### src/rtl/serial_sub_if.sv
// ---------------------------------------------------------------------------
// serial_sub_if : start/busy/done handshake and operand/result bus
// Rev 1.0
// ---------------------------------------------------------------------------
`default_nettype none

interface serial_sub_if #(
  parameter int WIDTH = 8
);
  logic             start;
  logic [WIDTH-1:0] a;
  logic [WIDTH-1:0] b;
  logic             bin;
  logic             busy;
  logic             done;
  logic [WIDTH-1:0] diff;
  logic             bout;
  logic             ovf;

  modport master (
    output start, a, b, bin,
    input  busy, done, diff, bout, ovf
  );

  modport slave (
    input  start, a, b, bin,
    output busy, done, diff, bout, ovf
  );
endinterface

`default_nettype wire

### src/rtl/serial_sub.sv
// ---------------------------------------------------------------------------
// serial_sub : bit-serial a - b - bin, one full-subtractor cell, LSB first
// Rev 1.0
// ---------------------------------------------------------------------------
`default_nettype none

module serial_sub #(
  parameter int WIDTH = 8
) (
  input  wire logic    clk,
  input  wire logic    rst,
  serial_sub_if.slave  bus
);

  localparam int CW = (WIDTH > 2) ? $clog2(WIDTH) : 1;
  localparam logic [CW-1:0] CNT_LAST = CW'(WIDTH - 1);

  typedef enum logic [1:0] {
    IDLE = 2'd0,
    RUN  = 2'd1,
    DONE = 2'd2
  } state_t;

  state_t           state_q, state_d;
  logic [CW-1:0]    cnt_q, cnt_d;
  logic [WIDTH-1:0] a_q, a_d;
  logic [WIDTH-1:0] b_q, b_d;
  logic             br_q, br_d;
  logic [WIDTH-1:0] res_q, res_d;
  logic [WIDTH-1:0] diff_q, diff_d;
  logic             bout_q, bout_d;
  logic             ovf_q, ovf_d;

  logic             abit, bbit, dbit, brn, last;

  // Operands shift right so the bit under the cell is always at index 0.
  assign abit = a_q[0];
  assign bbit = b_q[0];
  assign dbit = abit ^ bbit ^ br_q;
  assign brn  = (~abit & bbit) | (~(abit ^ bbit) & br_q);
  assign last = (cnt_q == CNT_LAST);

  always_ff @(posedge clk or posedge rst) begin
    if (rst) begin
      state_q <= IDLE;
      cnt_q   <= '0;
      a_q     <= '0;
      b_q     <= '0;
      br_q    <= 1'b0;
      res_q   <= '0;
      diff_q  <= '0;
      bout_q  <= 1'b0;
      ovf_q   <= 1'b0;
    end else begin
      state_q <= state_d;
      cnt_q   <= cnt_d;
      a_q     <= a_d;
      b_q     <= b_d;
      br_q    <= br_d;
      res_q   <= res_d;
      diff_q  <= diff_d;
      bout_q  <= bout_d;
      ovf_q   <= ovf_d;
    end
  end

  always_comb begin
    state_d = state_q;
    cnt_d   = cnt_q;
    a_d     = a_q;
    b_d     = b_q;
    br_d    = br_q;
    res_d   = res_q;
    diff_d  = diff_q;
    bout_d  = bout_q;
    ovf_d   = ovf_q;

    case (state_q)
      IDLE, DONE: begin
        if (bus.start) begin
          a_d     = bus.a;
          b_d     = bus.b;
          br_d    = bus.bin;
          res_d   = '0;
          cnt_d   = '0;
          state_d = RUN;
        end else begin
          state_d = IDLE;
        end
      end
      RUN: begin
        a_d   = a_q >> 1;
        b_d   = b_q >> 1;
        br_d  = brn;
        res_d = {dbit, res_q[WIDTH-1:1]};
        cnt_d = cnt_q + CW'(1);
        if (last) begin
          // br_q here is the borrow entering the MSB cell.
          diff_d  = {dbit, res_q[WIDTH-1:1]};
          bout_d  = brn;
          ovf_d   = br_q ^ brn;
          state_d = DONE;
        end
      end
      default: state_d = IDLE;
    endcase
  end

  assign bus.busy = (state_q == RUN);
  assign bus.done = (state_q == DONE);
  assign bus.diff = diff_q;
  assign bus.bout = bout_q;
  assign bus.ovf  = ovf_q;

endmodule

`default_nettype wire

### src/flat_wrapper.sv
// flat-port wrapper written by rule: the top's interface ports become plain ports
module serial_sub_flat 
#(
  parameter int WIDTH = 8
)
  (clk, rst, bus_start, bus_a, bus_b, bus_bin, bus_busy, bus_done, bus_diff, bus_bout, bus_ovf);
  serial_sub_if #(.WIDTH(WIDTH)) bus_i ();
  input  wire logic clk;
  input  wire logic rst;
  input wire logic [$bits(bus_i.start)-1:0] bus_start;
  input wire logic [$bits(bus_i.a)-1:0] bus_a;
  input wire logic [$bits(bus_i.b)-1:0] bus_b;
  input wire logic [$bits(bus_i.bin)-1:0] bus_bin;
  output wire logic [$bits(bus_i.busy)-1:0] bus_busy;
  output wire logic [$bits(bus_i.done)-1:0] bus_done;
  output wire logic [$bits(bus_i.diff)-1:0] bus_diff;
  output wire logic [$bits(bus_i.bout)-1:0] bus_bout;
  output wire logic [$bits(bus_i.ovf)-1:0] bus_ovf;
  assign bus_i.start = bus_start;
  assign bus_i.a = bus_a;
  assign bus_i.b = bus_b;
  assign bus_i.bin = bus_bin;
  assign bus_busy = bus_i.busy;
  assign bus_done = bus_i.done;
  assign bus_diff = bus_i.diff;
  assign bus_bout = bus_i.bout;
  assign bus_ovf = bus_i.ovf;
  serial_sub #(.WIDTH(WIDTH)) u_core (.clk(clk), .rst(rst), .bus(bus_i));
endmodule
### config.mk
export PLATFORM = asap7
export DESIGN_NAME = serial_sub_flat
export DESIGN_NICKNAME = d
export VERILOG_FILES = /design/src/rtl/serial_sub_if.sv /design/src/rtl/serial_sub.sv /design/src/flat_wrapper.sv
export SDC_FILE = /design/constraint.sdc
export NUM_CORES = 1
export LEC_CHECK = 0
export ABC_AREA = 1
export BUFFER_PORTS_ARGS = -buffer_cell BUFx4_ASAP7_75t_R
export CAP_MARGIN = 20
export CORE_UTILIZATION = 50
export CORNER = TC
export CTS_CLUSTER_DIAMETER = 20
export DETAILED_ROUTE_END_ITERATION = 12
export PLACE_DENSITY_LB_ADDON = 0.3
export SYNTH_ARGS = -nofsm -noshare
export SYNTH_HDL_FRONTEND = slang
export SYNTH_SLANG_ARGS = --single-unit
### constraint.sdc
# times in ps, capacitances in fF
create_clock -name clk -period 260 [get_ports clk]
set_clock_uncertainty 10 [all_clocks]
set_input_delay 52 -clock clk [delete_from_list [all_inputs] [get_ports clk]]
set_output_delay 52 -clock clk [all_outputs]
set_load 1 [all_outputs]
# Word level (Yosys, flattened, before mapping)
# Index checks and enable logic that the tools add are counted.
# word_totals
latch_bits	0
memories	0
regBits	40
input_bits	20
ram_bits	0
romBits	0
# classes
order_cmp	0
shift	0
div	0
n_mux	13
eq_ne	5
bitwise_logic	8
reduce_logical	5
add_sub_neg	1
multipliers	0
# op_table
cell	n
case mux 8 bit (2 select lines)	3
2-to-1 mux 8 bit	3
case mux 3 bit (2 select lines)	1
case mux 2 bit (2 select lines)	1
AND reduction 2 bit	2
adder 3 x 1 -> 3 bit, second input constant	1
== test 3 bit, second input constant	1
2-to-1 mux 3 bit	1
XOR 1 bit	3
AND 1 bit	2
== test 2 x 1 -> 1 bit, second input constant	1
== test 2 bit, second input constant	1
logical NOT 2 bit	1
2-to-1 mux 1 bit	2
2-to-1 mux 2 bit	1
!= test 2 x 1 -> 1 bit, second input constant	1
!= test 2 bit, second input constant	1
NOT 1 bit	2
case mux 1 bit (2 select lines)	1
nonzero test 2 bit	1
OR reduction 2 bit	1
OR 1 bit	1

# Logic depth before layout (Yosys ltp)
# Gate-level depths: netlist of run 1.
# depth
depth_word	5
depth_mapped	6
depth_no_buf	5

# Least setup slack after synthesis of run 1
# No wires, ideal clock.
# synth_timing
path_kind	reg2reg
startpoint	register u_core.state_q[0]
endpoint	register u_core.br_q
period_less_slack_ps	247.0
path_stages_with_launch	7
setup_slack_ps	13.0
t_arrival_ps	216.2
path_cell_list	DFFASRHQNx1 -> NAND2x2 -> INVx4 -> NOR2x2 -> BUFx12f -> NAND2x1 -> NAND2x2
# synth_between
elab_chain_len	4
elab_cells_between_ends	8
classes_between	eq/ne (3); mux (1); reduce/logical (4)
# synth_lines
element	line	source
from (decl)	serial_sub.sv:24	state_t state_q, state_d;
from (signal assigned)	serial_sub.sv:55	state_q <= state_d;
== test 2 bit or logical NOT 2 bit (tied branches)	serial_sub.sv:78	case (state_q)
OR reduction 2 bit	serial_sub.sv:78	
!= test 2 bit (no source line) or nonzero test 2 bit (tied branches)	n/a	
AND reduction 2 bit (no source line)	n/a	
to (signal assigned)	serial_sub.sv:59	br_q <= br_d;
to (decl)	serial_sub.sv:28	logic br_q, br_d;
# Several ways; a longest one is shown, not always the timed one.
# A chain may end at the register's enable or synchronous reset.

# Worst setup path in the final report of run 1
# layout_timing
startpoint	register u_core.state_q[1]
endpoint	output port bus_done
# layout_between
elab_chain_len	1
# layout_lines
element	line	source
== test 2 bit	serial_sub.sv:110	assign bus.done = (state_q == DONE);
to (decl)	flat_wrapper.sv:15	output wire logic [$bits(bus_i.done)-1:0] bus_done;
# No other way between the ends.

==> impl_metrics.yaml, run 1 <==
run_status:
  outcome: "finished, final reports clean"
floorplan:
  rows: 28
  start_util_pct: 51.8
  boundaryPins: 32
  die_w_um: 9.80
  die_area_um2: 96.1
  die_y_um: 9.80
  coreArea_um2: 58.8
sta:
  fin_crit_sh_pct: 95.2
  period_minus_slack_ps: 247
  rsz0062_at_grt: "false"
  fmax_mhz: 4040
  worst-slew-pin-transition_ps: 120
  fin_hold_ws_ps: 4.47
  setup_viol: 0
  setup_ws_ps: 12.6
  drv_slew: 0
  relSlewSlack_pct: 62.6
  fin_setup_tns_ps: 0
  hold_viol: 0
critical_path:
  max_stage_delay_ps: 68
  critPathTopFamily: "flip-flops"
  path_class: "register to primary output"
  rr_worst_depth: 5
  cp.arrival_ps: 185
  cp.depth: 3
  cp_max_fo: 2
  cpMaxStageDelayCell: "DFFASRHQNx1"
  worst-endpoint-required_ps: 198
  crit_path_start_kind: "register"
  crit_chain: "BUFx3 -> NOR2x1 -> BUFx4"
  crit_path_end_kind: "primary output"
  worst-path-buf-inv: 2
route:
  viasPerCell: 5.55
  wl_m3_um: 237
  drt-initial-drc-count: 46
  wl_m2_um: 183
  wl_um: 481
  drt.antenna.violating_nets: 0
  drc: 0
  wl_per_cell_um: 1.41
  dr_wl_m4_um: 40
  vias: 1888
  firstDrtPassIters: 3
logic_synthesis:
  synthCells: 197
  ys_warn_count: 1
  syn-cell-area_um2: 30.5
  synth-seq-cells: 39
  synth_seq_area_share_pct: 48.5
  post_synth_num_cell_types: 22
  syn_avg_cell_area_um2: 0.155
grt:
  grt_max_degree: 40
  grt_usage_pct: 6.69
  grt_pass1_vias: 1836
  grt_pass1_wl_um: 832
  overflow: 0
place:
  io_buffers: 31
  gp_congestion: 0.514
  dp_hpwl_um: 345
  post-place-cells: 322
  place_ws_ps: 20.8
power_and_ir_drop:
  intPower_uw: 548
  powerDensity_nw_per_um2: 25400
  p_leak_uw: 0.0246
  p_comb_share_pct: 56.3
  clkPwrFrac_pct: 10.4
  ir_drop_uv: 6160
  swShare_pct: 44.3
  seq_power_share_pct: 33.3
  p_switching_uw: 436
layout:
  final_common_cell: "INVx1"
  final_cell_mix: "40 x INVx1, 39 x DFFASRHQNx1, 39 x TIEHIx1, 38 x NAND2x1, 30 x BUFx4"
  antenna_cells: 0
  layout-area-overhead-vs-synth_pct: 27.1
  drive_above_1_share_pct: 26.4
  nNetsFinal: 304
  fin_util_pct: 65.8
  instances_no_fill: 340
worst_hold_path:
  hold_depth: 3
  hold_class: "input port to register"
cts:
  cts_max_level: 2
  cts_inserted_buffers: 5
  cts_tree: "built"
  insertion_delay_ps: 56
  clock-root-buffer: "BUFx2"
  hold_buffers: 0
  clock-sinks: 39
  clkTransAtPathRegs_ps: 37
  clockBufferDepth: 2
run:
  drv_cap: 0
-- per-stage QoR --
stage	cell area, µm²	total power, µW
global placement	36.9	844
finish	38.7	983
global route	38.7	1020
CTS	38.0	958
detailed placement	36.9	850
floorplan	32.1	767
-- power groups by stage --
stage          Combinational, µW  Clock (µW)  Sequential (µW)
2_1_floorplan                443           0              324
3_3_place_gp                 508           0              336
3_5_place_dp                 513           0              337
4_1_cts                      527         104              328
5_1_grt                      583         108              332
6_report                     553         102              328
-- registers in the layout, indices dropped and copies added, names as in the netlist --
| name | flops |
|---|---|
| u_core.state_q | 2 |
| u_core.br_q | 1 |
| u_core.b_q | 8 |
| u_core.a_q | 8 |
| u_core.bus.diff | 8 |
| u_core.res_q | 7 |
| u_core.cnt_q | 3 |
| u_core.bus.bout | 1 |
| u_core.bus.ovf | 1 |
-- metal layers --
metal,track usage [%],vias up,part of all wire [%]
M1,-,742,-
M2,15.0,1034,38
M3,12.5,83,49
M4,2.51,29,8.3
M5,2.93,0,4.2
M6,0,0,0
M7,0,-,0
-- cell type report --
type / instances / area, µm²
clock buffers: 6 / 0.569
fillers: 315 / 20.1
clock inverters: 2 / 0.175
inverters: 43 / 1.95
tie cells: 39 / 1.71
well taps: 56 / 1.63
multi-input cells: 105 / 12.8
repair buffers: 50 / 5.13
flip-flops and latches: 39 / 14.8
-- worst min-delay path, delay by kind of cell --
| kind | cells | cell delay (ps) |
|---|---|---|
| compound gates | 1 | 9 |
| simple gates | 1 | 7 |
| buf+inv | 1 | 22 |
-- kinds of logic (layout without fill, tap and decap cells) --
group	Yosys count	in the layout	synth area share, %
AND/OR/NAND/NOR	65	65	23.6
buffers and inverters	52	101	9.43
flip-flops	39	39	48.5
AO/OA/AOI/OAI	37	37	16.5
XOR/XNOR	2	2	1.05
adder cells (fa/ha/maj)	1	1	0.670
other	1	39	0.144
-- cells in the mapped netlist, drive strengths merged --
cell | n | area share (%)
AOI22 | 15 | 7.2
NOR2 | 6 | 2.1
OAI22 | 10 | 4.8
BUF | 9 | 3.1
OAI21 | 10 | 3.8
FA | 1 | 0.67
XOR2 | 1 | 0.53
NOR3 | 1 | 0.53
NAND2 | 47 | 15
AOI21 | 1 | 0.38
XNOR2 | 1 | 0.53
DFFASRHQN | 39 | 49
INV | 43 | 6.4
OA21 | 1 | 0.34
NAND3 | 11 | 5.8
TIEHI | 1 | 0.14
-- path summary, 6_finish.rpt --
path                                               startpoint                        endpoint  slack [ps]
worst max-delay path            u_core.state_q[1]$_DFFE_PP0P_                        bus_done          13
worst min-delay path                                 bus_a[0]       u_core.a_q[0]$_DFFE_PP0P_           4
worst max register to register    u_core.cnt_q[0]$_DFFE_PP0P_  u_core.bus.diff[2]$_DFFE_PP0P_          13
worst min register to register    u_core.res_q[1]$_DFFE_PP0P_     u_core.res_q[1]$_DFFE_PP0P_          44
max in group asynchronous                                 rst       u_core.b_q[3]$_DFFE_PP0P_         179
min in group asynchronous                                 rst       u_core.b_q[2]$_DFFE_PP0P_          28
-- what timing repair did --
item,CTS,global route
gates resized for setup,1,1
setup buffers,3,7
endpoints found under the setup margin,2,8
pin swaps,1,1
Note: power is estimated with default switching activity, not from simulation.
==> run 2, diff against run 1 <==
Settings changed: CORE_UTILIZATION 50 to 40, GPL_ROUTABILITY_DRIVEN set to 0, REMOVE_ABC_BUFFERS set to 1.
==> run 2 against run 1 <==
  * Combinational power fell by 4.9%
  * Register-to-register slack got worse by 4 ps
  * Sequential share of layout area rose by 0.36 points
  * Clock power barely moved
  * Critical endpoint is now u_core.a_q[1]$_DFFE_PP0P_
  * Via count fell by 1.4%
  * Count of clock-buffer cells in the layout rose by 2
  * Non-clock buffer count fell by 4
  * Global-route usage fell by 1.1 points
  * Setup slack got worse by 3.7 ps
  * Largest cell class unchanged
  * Total power fell by 3.0%
  * Critical path depth rose by 3
  * Cell count rose by 1.2%
==> impl_metrics.yaml, run 2 (same netlist as run 1, synthesis figures left out) <==
run_status:
  outcome: "finished, final reports clean"
cts:
  cts_inserted_buffers: 5
  cts_max_level: 2
  cts_tree: "built"
  clock-root-buffer: "BUFx2"
  clock-sinks: 39
  hold_buffers: 0
  clockBufferDepth: 2
  clkTransAtPathRegs_ps: 34
  insertion_delay_ps: 53
layout:
  nNetsFinal: 300
  drive_above_1_share_pct: 25.4
  layout-area-overhead-vs-synth_pct: 25.9
  final_cell_mix: "40 x INVx1, 39 x DFFASRHQNx1, 39 x TIEHIx1, 38 x NAND2x1, 30 x BUFx4"
  nFillCells: 396
  antenna_cells: 0
  final_common_cell: "INVx1"
  multi_input_area_um2: 12.8
  regArea_um2: 14.8
  post-route-cell-area_um2: 38.3
sta:
  setup_viol: 0
  fin_hold_ws_ps: 8.05
  fmax_mhz: 3980
  relSlewSlack_pct: 63.1
  rsz0062_at_grt: "false"
  worst-slew-pin-transition_ps: 118
  hold_viol: 0
  drv_slew: 0
  fin_crit_sh_pct: 96.6
  period_minus_slack_ps: 251
floorplan:
  die_y_um: 10.7
  coreArea_um2: 75.1
  boundaryPins: 32
  rows: 32
  start_util_pct: 40.5
  die_area_um2: 115
  die_w_um: 10.7
critical_path:
  cpMaxStageDelayCell: "DFFASRHQNx1"
  max_stage_delay_ps: 81
  crit_chain: "BUFx3 -> NAND2x2 -> INVx4 -> NOR2x2 -> NAND2x1 -> NAND2x2"
  path_common_cell: "NAND2x2"
  crit_path_end_kind: "register"
  cp.arrival_ps: 277
  path_class: "register to register"
  worst-endpoint-required_ps: 285
  critPathTopFamily: "simple AND/OR/NAND/NOR gates"
  worst-path-buf-inv: 2
  crit_path_start_kind: "register"
  cp_max_fo: 16
grt:
  grt_pass1_wl_um: 820
  grt_usage_pct: 5.60
  overflow: 0
  grt_pass1_vias: 1828
  grt_max_degree: 40
power_and_ir_drop:
  powerDensity_nw_per_um2: 24900
  power.total_uw: 954
  p_leak_uw: 0.0235
  ir_drop_uv: 4950
route:
  drt.antenna.violating_nets: 0
  wl_per_cell_um: 1.32
  drc: 0
  viasPerCell: 5.41
  vias: 1861
  firstDrtPassIters: 4
  drt-initial-drc-count: 44
  wl_um: 454
run:
  drv_cap: 0
place:
  placed_cell_area_um2: 37.2
  dp_hpwl_um: 334
  io_buffers: 31
worst_hold_path:
  hold_class: "input port to register"
[run 2: per-layer routing]
metal	vias up	GRT usage [%]	wire length [µm]
M5	0	1.84	15
M3	73	10.9	230
M7	-	0	0
M4	20	2.42	37
M1	734	-	-
M2	1034	12.5	171
M6	0	0	0
[run 2: final timing paths]
path	end	depth (start not counted)	startpoint	slack [ps]
min in group asynchronous	u_core.a_q[4]$_DFFE_PP0P_	3	rst	30
worst max-delay path	u_core.a_q[1]$_DFFE_PP0P_	6	u_core.state_q[0]$_DFFE_PP0P_	9
worst min-delay path	u_core.b_q[2]$_DFFE_PP0P_	3	bus_b[2]	8
max in group asynchronous	u_core.res_q[6]$_DFFE_PP0P_	3	rst	174
worst min register to register	u_core.res_q[1]$_DFFE_PP0P_	1	u_core.res_q[1]$_DFFE_PP0P_	44
worst max register to register	u_core.a_q[1]$_DFFE_PP0P_	6	u_core.state_q[0]$_DFFE_PP0P_	9
[run 2: per-stage QoR]
step	setup TNS (ps)	std cells	util, %	worst slack [ps]
2_1_floorplan	-1287	226	-	-63.8
3_3_place_gp	0	332	49.5	19.2
3_5_place_dp	0	332	49.5	14.3
4_1_cts	0	342	50.8	0.362
5_1_grt	0	344	51.0	0.288
6_report	0	344	51.0	8.88
[run 2: final cells by class]
cell class              instances  share of cell area (%)
clock buffers                   8                    2.05
inverters                      43                    5.10
multi-input cells             105                    33.3
flip-flops and latches         39                    38.6
well taps                      64                    4.87
tie cells                      39                    4.45
repair buffers                 46                    11.7
[run 2: power breakdown]
group | internal [µW] | switching [µW]
clock | 49.0 | 55.9
sequential | 279 | 43.6
combinational | 208 | 318
total | 536 | 418
[run 2: repair_timing]
action                     CTS  global route
pin swaps                    0             1
setup endpoints to repair    2             2
hold endpoints to repair     0             0
setup buffers                2             2
gates resized for setup      1             1
[run 2: worst min-delay path, stage by stage]
cell and delay, ps:
BUFx4 22, AOI22x1 9, NAND2x1 8
==> run 3, diff against run 2 <==
==> constraint.sdc (replaced) <==
# times in ps, capacitances in fF
create_clock -name clk -period 260 [get_ports clk]
set_clock_uncertainty 10 [all_clocks]
set_input_delay 39 -clock clk [delete_from_list [all_inputs] [get_ports clk]]
set_output_delay 39 -clock clk [all_outputs]
set_load 1 [all_outputs]
==> run 3 against run 2 <==
  * Count of clock-buffer cells in the layout did not move
  * Largest cell class unchanged
  * Combinational power rose by 4.4%
  * Total power rose by 5.1%
  * Utilization is 2.4 points higher
  * Die area unchanged
  * Fmax decreased by 0.66%
  * Register-to-register slack better by 14 ps
  * Via count increased by 3.3%
  * Cell count increased by 5.2%
  * Worst hold slack better by 2.4 ps
==> impl_metrics.yaml, run 3 (same netlist as run 1, synthesis figures left out) <==
layout:
  drive_above_1_share_pct: 29.9
  layout-area-overhead-vs-synth_pct: 31.9
  final_cell_mix: "40 x INVx1, 39 x DFFASRHQNx1, 39 x TIEHIx1, 38 x NAND2x1, 30 x BUFx4"
  post-route-cell-area_um2: 40.2
  final_common_cell: "INVx1"
  fin_util_pct: 53.5
  nFillCells: 411
  antenna_cells: 0
  nNetsFinal: 318
critical_path:
  crit_chain: "INVx2 -> NOR2x2 -> BUFx12f -> BUFx6f"
  path_class: "register to primary output"
  max_stage_delay_ps: 78
  critPathTopFamily: "flip-flops"
  r2r-end: "u_core.state_q[0]$_DFFE_PP0P_"
  cp.arrival_ps: 204
  worst-path-buf-inv: 3
  crit_path_end_kind: "primary output"
  cp_max_fo: 3
  rr_worst_depth: 6
  cpMaxStageDelayCell: "DFFASRHQNx1"
  worst-endpoint-required_ps: 211
  reg2reg_slack_ps: 23
  cp.depth: 4
  r2r-start: "u_core.state_q[1]$_DFFE_PP0P_"
  crit_path_start_kind: "register"
route:
  viasPerCell: 5.31
  drt.antenna.violating_nets: 0
  firstDrtPassIters: 3
  vias: 1923
  wl_m3_um: 260
  wl_per_cell_um: 1.35
  wl_m2_um: 176
  dr_wl_m4_um: 35
  drc: 0
  wl_um: 487
  drt-initial-drc-count: 40
cts:
  cts_max_level: 2
  insertion_delay_ps: 54
  clock-sinks: 39
  clockBufferDepth: 2
  cts_inserted_buffers: 5
  clkTransAtPathRegs_ps: 37
  cts_tree: "built"
  clock-root-buffer: "BUFx2"
floorplan:
  boundaryPins: 32
  die_area_um2: 115
  die_w_um: 10.7
  rows: 32
  die_y_um: 10.7
  start_util_pct: 40.5
  coreArea_um2: 75.1
place:
  io_buffers: 31
  dp_hpwl_um: 343
  placed_cell_area_um2: 37.3
worst_hold_path:
  worstHoldStart: "bus_b[1]"
  hold_depth: 4
  holdPathEnd: "u_core.b_q[1]$_DFFE_PP0P_"
  hold_class: "input port to register"
sta:
  drv_slew: 0
  setup_viol: 0
  fin_crit_sh_pct: 97.2
  relSlewSlack_pct: 61.8
  fmax_mhz: 3960
  period_minus_slack_ps: 253
  rsz0062_at_grt: "true"
  hold_viol: 0
  worst-slew-pin-transition_ps: 122
grt:
  grt_usage_pct: 5.74
  grt_pass1_vias: 1956
  grt_pass1_wl_um: 839
  overflow: 0
  grt_max_degree: 40
run:
  drv_cap: 0
power_and_ir_drop:
  ir_drop_uv: 6030
  powerDensity_nw_per_um2: 24900
  p_leak_uw: 0.0258
run_status:
  outcome: "finished, final reports clean"
[run 3: changes by cell type in the layout (fill, tap and decap cells not counted), sizes merged]
cell	previous run	this run
BUF	54	72
[run 3: what timing repair did]
action | in CTS | in global routing
pin swaps | 0 | 1
setup buffers | 2 | 3
gates cloned | 0 | 0
endpoints found under the setup margin | 1 | 9
resized for setup | 2 | 2
hold buffers | 17 | 0
hold endpoints to repair | 17 | 0
[run 3: area by class of cell]
class | instances | area [µm²] | share of cell area [%]
Tap cell | 64 | 1.87 | 4.64
Inverter | 43 | 1.95 | 4.86
Tie cell | 39 | 1.71 | 4.25
Multi-Input combinational cell | 105 | 12.8 | 31.7
Clock buffer | 8 | 0.977 | 2.43
Timing Repair Buffer | 64 | 6.14 | 15.3
Sequential cell | 39 | 14.8 | 36.8
[run 3: power by group]
part	leakage, µW	total, µW	internal (µW)	switching, µW
clock	0.00126	126	67.7	58.4
combinational	0.0181	549	229	320
sequential	0.00645	327	279	48.1
[run 3: routing by layer]
| layer | vias to the layer above | track usage [%] | share of wire [%] |
|---|---|---|---|
| M1 | 770 | - | - |
| M2 | 1056 | 11.5 | 36 |
| M3 | 77 | 12.4 | 53 |
| M4 | 20 | 2.42 | 7.2 |
| M5 | 0 | 1.69 | 2.7 |
| M6 | 0 | 0 | 0 |
| M7 | - | 0 | 0 |
[run 3: worst max-delay path by stage]
stage	endpoint	start	slack, ps
2_1_floorplan	u_core.a_q[7]$_DFFE_PP0P_	u_core.state_q[0]$_DFFE_PP0P_	-64
3_3_place_gp	u_core.bus.diff[0]$_DFFE_PP0P_	u_core.cnt_q[1]$_DFFE_PP0P_	26
3_5_place_dp	u_core.b_q[0]$_DFFE_PP0P_	u_core.state_q[0]$_DFFE_PP0P_	25
4_1_cts	bus_busy	u_core.state_q[1]$_DFFE_PP0P_	2
5_1_grt	bus_busy	u_core.state_q[1]$_DFFE_PP0P_	-0.6
6_report	bus_busy	u_core.state_q[1]$_DFFE_PP0P_	7
[run 3: tightest hold or removal path, stage by stage]
cell and delay [ps]:
BUFx2 15, BUFx4 24, AOI22x1 9, NAND2x1 7
[run 3: stage by stage]
stage	setup TNS, ps	instances	setup slack, ps	power [µW]	hold WS (ps)
after floorplan	-1287	226	-63.8	732	32.2
after global placement	0	332	25.9	848	46.5
after detailed placement	0	332	25.0	853	47.4
after CTS	0	359	2.14	997	8.73
after global routing	-0.642	362	-0.642	1040	6.97
final	0	362	7.22	1000	10.5
